===== src/rtl/ram_arbiter_if.sv =====
// Requester-side bus of the RAM arbiter: one instance per port.
interface ram_arbiter_if;
  localparam int unsigned ADDR_W = 16;
  localparam int unsigned DATA_W = 8;

  logic              req;
  logic              we;
  logic [ADDR_W-1:0] addr;
  logic [DATA_W-1:0] wdata;
  logic              gnt;
  logic              rvalid;
  logic [DATA_W-1:0] rdata;

  // Requester drives the command and sees grant / read return.
  modport master (
    output req, we, addr, wdata,
    input  gnt, rvalid, rdata
  );

  // Arbiter sees the command and drives grant / read return.
  modport slave (
    input  req, we, addr, wdata,
    output gnt, rvalid, rdata
  );
endinterface


===== src/rtl/ram_arbiter.sv =====
// Two-port round-robin arbiter in front of a single-port byte RAM.
// One access per cycle, registered RAM command, read data returned two
// edges after accept; addresses beyond MEM_LENGTH never reach the RAM.
module ram_arbiter #(
  parameter  int unsigned MEM_LENGTH = 255,
  localparam int unsigned ADDR_W     = 16,
  localparam int unsigned DATA_W     = 8
) (
  input  logic              clk,
  input  logic              rst_n,
  ram_arbiter_if.slave      p0_if,
  ram_arbiter_if.slave      p1_if,
  output logic [ADDR_W-1:0] ram_address_o,
  output logic [DATA_W-1:0] ram_data_in_o,
  output logic              ram_write_enable_o,
  output logic              ram_read_enable_o,
  input  logic [DATA_W-1:0] ram_data_out_i
);

  logic              last_q,       last_d;
  logic [ADDR_W-1:0] addr_q,       addr_d;
  logic [DATA_W-1:0] wdata_q,      wdata_d;
  logic              we_q,         we_d;
  logic              re_q,         re_d;
  logic              rd_pend_q,    rd_pend_d;
  logic              rd_port_q,    rd_port_d;
  logic              rd_oob_q,     rd_oob_d;
  logic [1:0]        rvalid_q,     rvalid_d;
  logic              rd_oob_dly_q, rd_oob_dly_d;

  logic              gnt0_c;
  logic              gnt1_c;
  logic              accept_c;
  logic              sel_c;
  logic              sel_we_c;
  logic [ADDR_W-1:0] sel_addr_c;
  logic [DATA_W-1:0] sel_wdata_c;
  logic              oob_c;
  logic [DATA_W-1:0] rdata_c;

  // Round-robin grant; on contention the port not served last wins.
  always_comb begin
    gnt0_c = 1'b0;
    gnt1_c = 1'b0;
    if (rst_n) begin
      if (p0_if.req && p1_if.req) begin
        gnt0_c = last_q;
        gnt1_c = ~last_q;
      end else begin
        gnt0_c = p0_if.req;
        gnt1_c = p1_if.req;
      end
    end
  end

  // Select the command of the granted port and classify its address.
  always_comb begin
    accept_c    = gnt0_c | gnt1_c;
    sel_c       = gnt1_c;
    sel_we_c    = sel_c ? p1_if.we    : p0_if.we;
    sel_addr_c  = sel_c ? p1_if.addr  : p0_if.addr;
    sel_wdata_c = sel_c ? p1_if.wdata : p0_if.wdata;
    oob_c       = sel_addr_c > ADDR_W'(MEM_LENGTH);
  end

  // Next-state: RAM command stage and the two-stage read-return pipeline.
  always_comb begin
    last_d       = last_q;
    addr_d       = addr_q;
    wdata_d      = wdata_q;
    we_d         = 1'b0;
    re_d         = 1'b0;
    rd_pend_d    = 1'b0;
    rd_port_d    = rd_port_q;
    rd_oob_d     = rd_oob_q;
    rvalid_d     = {rd_pend_q & rd_port_q, rd_pend_q & ~rd_port_q};
    rd_oob_dly_d = rd_oob_q;
    if (accept_c) begin
      last_d  = sel_c;
      addr_d  = sel_addr_c;
      wdata_d = sel_wdata_c;
      we_d    = sel_we_c & ~oob_c;
      re_d    = ~sel_we_c & ~oob_c;
      if (!sel_we_c) begin
        rd_pend_d = 1'b1;
        rd_port_d = sel_c;
        rd_oob_d  = oob_c;
      end
    end
  end

  // State registers; reset cancels any command or read in flight.
  always_ff @(posedge clk or negedge rst_n) begin
    if (!rst_n) begin
      last_q       <= 1'b1;
      addr_q       <= '0;
      wdata_q      <= '0;
      we_q         <= 1'b0;
      re_q         <= 1'b0;
      rd_pend_q    <= 1'b0;
      rd_port_q    <= 1'b0;
      rd_oob_q     <= 1'b0;
      rvalid_q     <= '0;
      rd_oob_dly_q <= 1'b0;
    end else begin
      last_q       <= last_d;
      addr_q       <= addr_d;
      wdata_q      <= wdata_d;
      we_q         <= we_d;
      re_q         <= re_d;
      rd_pend_q    <= rd_pend_d;
      rd_port_q    <= rd_port_d;
      rd_oob_q     <= rd_oob_d;
      rvalid_q     <= rvalid_d;
      rd_oob_dly_q <= rd_oob_dly_d;
    end
  end

  // Read data straight from the RAM's output register, zeroed for
  // out-of-range reads and held at zero whenever no return is valid.
  always_comb begin
    rdata_c = '0;
    if ((|rvalid_q) && !rd_oob_dly_q) rdata_c = ram_data_out_i;
  end

  assign p0_if.gnt    = gnt0_c;
  assign p1_if.gnt    = gnt1_c;
  assign p0_if.rvalid = rvalid_q[0];
  assign p1_if.rvalid = rvalid_q[1];
  assign p0_if.rdata  = rdata_c;
  assign p1_if.rdata  = rdata_c;

  assign ram_address_o      = addr_q;
  assign ram_data_in_o      = wdata_q;
  assign ram_write_enable_o = we_q;
  assign ram_read_enable_o  = re_q;

endmodule


===== src/flat_wrapper.sv =====
// flat-port wrapper written by rule: the top's interface ports become plain ports
module ram_arbiter_flat 
#(
  parameter  int unsigned MEM_LENGTH = 255,
  localparam int unsigned ADDR_W     = 16,
  localparam int unsigned DATA_W     = 8
)
  (clk, rst_n, ram_address_o, ram_data_in_o, ram_write_enable_o, ram_read_enable_o, ram_data_out_i, p0_if_req, p0_if_we, p0_if_addr, p0_if_wdata, p0_if_gnt, p0_if_rvalid, p0_if_rdata, p1_if_req, p1_if_we, p1_if_addr, p1_if_wdata, p1_if_gnt, p1_if_rvalid, p1_if_rdata);
  ram_arbiter_if p0_if_i ();
  ram_arbiter_if p1_if_i ();
  input  logic clk;
  input  logic rst_n;
  output logic [ADDR_W-1:0] ram_address_o;
  output logic [DATA_W-1:0] ram_data_in_o;
  output logic ram_write_enable_o;
  output logic ram_read_enable_o;
  input  logic [DATA_W-1:0] ram_data_out_i;
  input wire logic [$bits(p0_if_i.req)-1:0] p0_if_req;
  input wire logic [$bits(p0_if_i.we)-1:0] p0_if_we;
  input wire logic [$bits(p0_if_i.addr)-1:0] p0_if_addr;
  input wire logic [$bits(p0_if_i.wdata)-1:0] p0_if_wdata;
  output wire logic [$bits(p0_if_i.gnt)-1:0] p0_if_gnt;
  output wire logic [$bits(p0_if_i.rvalid)-1:0] p0_if_rvalid;
  output wire logic [$bits(p0_if_i.rdata)-1:0] p0_if_rdata;
  input wire logic [$bits(p1_if_i.req)-1:0] p1_if_req;
  input wire logic [$bits(p1_if_i.we)-1:0] p1_if_we;
  input wire logic [$bits(p1_if_i.addr)-1:0] p1_if_addr;
  input wire logic [$bits(p1_if_i.wdata)-1:0] p1_if_wdata;
  output wire logic [$bits(p1_if_i.gnt)-1:0] p1_if_gnt;
  output wire logic [$bits(p1_if_i.rvalid)-1:0] p1_if_rvalid;
  output wire logic [$bits(p1_if_i.rdata)-1:0] p1_if_rdata;
  assign p0_if_i.req = p0_if_req;
  assign p0_if_i.we = p0_if_we;
  assign p0_if_i.addr = p0_if_addr;
  assign p0_if_i.wdata = p0_if_wdata;
  assign p0_if_gnt = p0_if_i.gnt;
  assign p0_if_rvalid = p0_if_i.rvalid;
  assign p0_if_rdata = p0_if_i.rdata;
  assign p1_if_i.req = p1_if_req;
  assign p1_if_i.we = p1_if_we;
  assign p1_if_i.addr = p1_if_addr;
  assign p1_if_i.wdata = p1_if_wdata;
  assign p1_if_gnt = p1_if_i.gnt;
  assign p1_if_rvalid = p1_if_i.rvalid;
  assign p1_if_rdata = p1_if_i.rdata;
  ram_arbiter #(.MEM_LENGTH(MEM_LENGTH)) u_core (.clk(clk), .rst_n(rst_n), .p0_if(p0_if_i), .p1_if(p1_if_i), .ram_address_o(ram_address_o), .ram_data_in_o(ram_data_in_o), .ram_write_enable_o(ram_write_enable_o), .ram_read_enable_o(ram_read_enable_o), .ram_data_out_i(ram_data_out_i));
endmodule

===== config.mk =====
export PLATFORM = asap7
export DESIGN_NAME = ram_arbiter_flat
export DESIGN_NICKNAME = d
export VERILOG_FILES = /design/src/rtl/ram_arbiter_if.sv /design/src/rtl/ram_arbiter.sv /design/src/flat_wrapper.sv
export SDC_FILE = /design/constraint.sdc
export NUM_CORES = 1
export LEC_CHECK = 0
export ABC_AREA = 0
export ABC_CLOCK_PERIOD_IN_PS = 616
export BUFFER_PORTS_ARGS = -buffer_cell BUFx2_ASAP7_75t_R
export CAP_MARGIN = 20
export CORE_MARGIN = 1
export CORE_UTILIZATION = 36
export CORNER = WC
export CTS_BUF_LIST = BUFx4_ASAP7_75t_R BUFx8_ASAP7_75t_R
export DETAILED_ROUTE_END_ITERATION = 16
export PLACE_DENSITY_LB_ADDON = 0.08
export SLEW_MARGIN = 15
export SYNTH_ARGS = -nofsm -noshare
export SYNTH_HDL_FRONTEND = slang
export SYNTH_SLANG_ARGS = --single-unit

===== constraint.sdc =====
# times in ps, capacitances in fF
create_clock -name clk -period 616 [get_ports clk]
set_input_delay 61.6 -clock clk [delete_from_list [all_inputs] [get_ports clk]]
set_output_delay 61.6 -clock clk [all_outputs]
set_load 3 [all_outputs]

==> flow_metrics.py <==
metrics = {
    "yosys": {
        "ys_top_cells_by_count": "AND2x2 (42), INVx1 (41), DFFASRHQNx1 (33)",
        "yosysMostFrequentCell": "AND2x2",
        "synth-seq-cells": 33,
        "synthTopCellsByArea": "DFFASRHQNx1 (46%), AND2x2 (13%), OA21x2 (7.4%)",
        "synthCells": 214,
        "synthesis.area_um2": 27.5,
        "ys_seq_area_share_pct": 45.6,
        "synth_top_area_cell": "DFFASRHQNx1",
        "synth_cell_types": 23,
        "yosysWarnings": 1,
        "async_flop_share_pct": 100,
        "postSynthAreaPerCell_um2": 0.128,
        "ys.flop_type": "DFFASRHQNx1",
        "yosysTopAreaCellShare_pct": 45.6,
    },
    "clock_network": {
        "insertion_delay_ps": 77,
        "ctsResizeCount": 0,
        "cts.sink_count": 33,
        "hold_buffers": 2,
        "cts_tree": "built",
        "root_buffer": "BUFx4",
        "clk_pin_slew_ps": 30,
        "htree_num_levels": 2,
        "cts_setup_buffers": 0,
        "cts.path.max_buffers": 2,
        "numCtsBuffers": 5,
    },
    "worst_setup_path": {
        "r2r-start": "u_core.last_q$_DFFE_PN1P_",
        "ff2ff_path_depth": 5,
        "cp.arrival_ps": 467,
        "timing.rr.end": "u_core.ram_address_o[12]$_DFFE_PN0P_",
        "slowest_delay_ps": 120,
        "crit_required_ps": 554,
        "crit_fanout": 19,
        "path_cells": "OAI21x1 > INVx2 > BUFx2",
        "reg2reg_slack_ps": 138,
        "crit_slowest_cell": "DFFASRHQNx1",
        "crit_path_start_kind": "flip-flop",
        "endpoint_kind": "output pin",
        "critPathKind": "reg2out",
    },
    "route": {
        "vias_per_cell": 5.44,
        "ant_nets": 0,
        "drtIter0Drc": 25,
        "num_vias": 2241,
        "drt-wirelength-per-cell_um": 1.47,
        "dr.pass1.iters": 2,
        "drt-total-wl_um": 606,
        "drc": 0,
    },
    "pwr": {
        "internal_power_w": 0.0000872,
        "power_frac_comb_pct": 32.1,
        "clkPwrFrac_pct": 26.9,
        "netSwitchingPower_w": 0.0000399,
        "seq_power_share_pct": 40.9,
        "peakVddDrop_uv": 883,
        "leakagePower_nw": 404,
        "power_density_nw_per_um2": 3320,
        "p_sw_share_pct": 31.3,
    },
    "floorplan": {
        "core_um2": 75.1,
        "die_x_um": 10.7,
        "fp.dieH_um": 10.7,
        "fp.dieArea_um2": 115,
        "row_count": 32,
        "io_pins": 108,
        "start_util_pct": 36.5,
    },
    "sta": {
        "finalClockSkew_ps": 3.64,
        "fin_crit_ps": 529,
        "setup_viol": 0,
        "rsz0062_at_grt": "no",
        "slew-limit-headroom_pct": 36.3,
        "hold_viol_final": 0,
        "worst_slew_pin_slew_ps": 204,
        "fmax_mhz": 1890,
        "fin_crit_sh_pct": 85.9,
        "final.setup.tns_ps": 0,
        "slew_violations": 0,
    },
    "hold_path": {
        "min_path_type": "in2async",
    },
    "grt": {
        "grt_max_degree": 27,
        "grtUsagem2_pct": 13.1,
        "grt_overflow": 0,
        "grt_busiest_layer": "M2",
        "grt_first_pass_wirelength_um": 955,
        "grtUsageTotal_pct": 6.66,
        "groute.layer.m3.usage_pct": 12.5,
        "grt_pass1_vias": 2301,
        "use_m4_pct": 4.16,
    },
    "place": {
        "routabilityCongestion": 0.523,
        "dp_hpwl_um": 500,
        "port_buffers": 107,
    },
    "finish": {
        "utilization_pct": 51.0,
        "fin_nets": 409,
        "area_growth_pct": 39.7,
        "antenna_cells": 0,
        "drive_gt1_share_pct": 55.7,
    },
    "flow_run": {
        "maxCapViolations": 0,
    },
    "run_status": {
        "outcome": "complete, no violations",
    },
}
worst max-delay path, delay by kind of cell, from the launching register on:
| family | cells | cell delay (ps) |
|---|---|---|
| AOI/OAI and AO/OA | 1 | 110 |
| buffers and inverters | 2 | 158 |
| DFF | 1 | 120 |
cell usage in the layout, fill, tap and decap left out, types with 2 or more instances in the layout:
master,synthesis,routed
DFFASRHQNx1,33,33
BUFx2,16,112
OR3x1,16,16
AOI21x1,10,10
AND2x2,42,42
NOR2x1,2,2
INVx1,41,41
BUFx4,0,6
OA21x2,20,20
NAND2x1,9,9
TIEHIx1,1,33
OA211x2,10,10
AND4x1,2,2
OAI21x1,2,2
per-layer routing:
metal | part of all wire [%] | up-vias | wire length [µm]
M2 | 35 | 1133 | 212
M6 | 0 | 0 | 0
M1 | - | 896 | -
M4 | 13 | 65 | 81
M5 | 9.2 | 0 | 56
M3 | 42 | 147 | 255
M7 | 0 | - | 0
layout make-up:
class                      instances  area, µm²
fill                             477       36.8
sequential                        33       12.5
multi-input combinational        120       11.6
timing repair buffer             112       8.16
tap                               64       1.87
inverter                          42       1.85
tie                               33       1.44
clock buffer                       7      0.787
clock inverter                     1     0.0729
power groups by stage:
stage	Combinational (W)	Clock [W]	Sequential, W
4_1_cts	0.0000415	0.0000350	0.0000523
3_3_place_gp	0.0000411	0	0.0000532
3_5_place_dp	0.0000412	0	0.0000533
5_1_grt	0.0000435	0.0000368	0.0000526
2_1_floorplan	0.0000267	0	0.0000528
6_report	0.0000409	0.0000343	0.0000522
metrics by stage:
stage | instance area (µm²) | hold WS (ps) | instances | setup WS [ps] | power [W]
final | 38.3 | 7.26 | 412 | 87.1 | 0.000127
after detailed placement | 37.3 | 72.0 | 402 | 130 | 0.0000945
after global placement | 37.3 | 72.3 | 402 | 137 | 0.0000943
after floorplan | 28.9 | 18.8 | 246 | 231 | 0.0000795
after CTS | 38.3 | 8.43 | 412 | 80.8 | 0.000129
after global routing | 38.3 | 5.56 | 412 | 61.6 | 0.000133
flip-flops by register name, summed over array words and instances (netlist names):
register / count
u_core.ram_address_o: 16
u_core.ram_data_in_o: 8
u_core.rvalid_q: 2
u_core.last_q: 1
u_core.ram_read_enable_o: 1
u_core.ram_write_enable_o: 1
u_core.rd_oob_dly_d: 1
u_core.rd_oob_dly_q: 1
u_core.rd_pend_q: 1
u_core.rd_port_q: 1
kinds of logic after synthesis:
group,share of synthesized area [%]
DFF,45.6
AOI/OAI and AO/OA,18.3
other,0.159
buffers and inverters,11.8
and+or+nand+nor,24.2
worst max path at each step:
stage                                    startpoint                                    to  cells after the start
final                     u_core.last_q$_DFFE_PN1P_                             p1_if_gnt                      3
after global routing      u_core.last_q$_DFFE_PN1P_                             p1_if_gnt                      3
after CTS                 u_core.last_q$_DFFE_PN1P_                             p1_if_gnt                      3
after detailed placement  u_core.last_q$_DFFE_PN1P_  u_core.ram_address_o[14]$_DFFE_PN0P_                      5
after global placement    u_core.last_q$_DFFE_PN1P_  u_core.ram_address_o[12]$_DFFE_PN0P_                      5
after floorplan           u_core.last_q$_DFFE_PN1P_   u_core.ram_data_in_o[6]$_DFFE_PN0P_                      6
(Power assumes the default switching activity.)
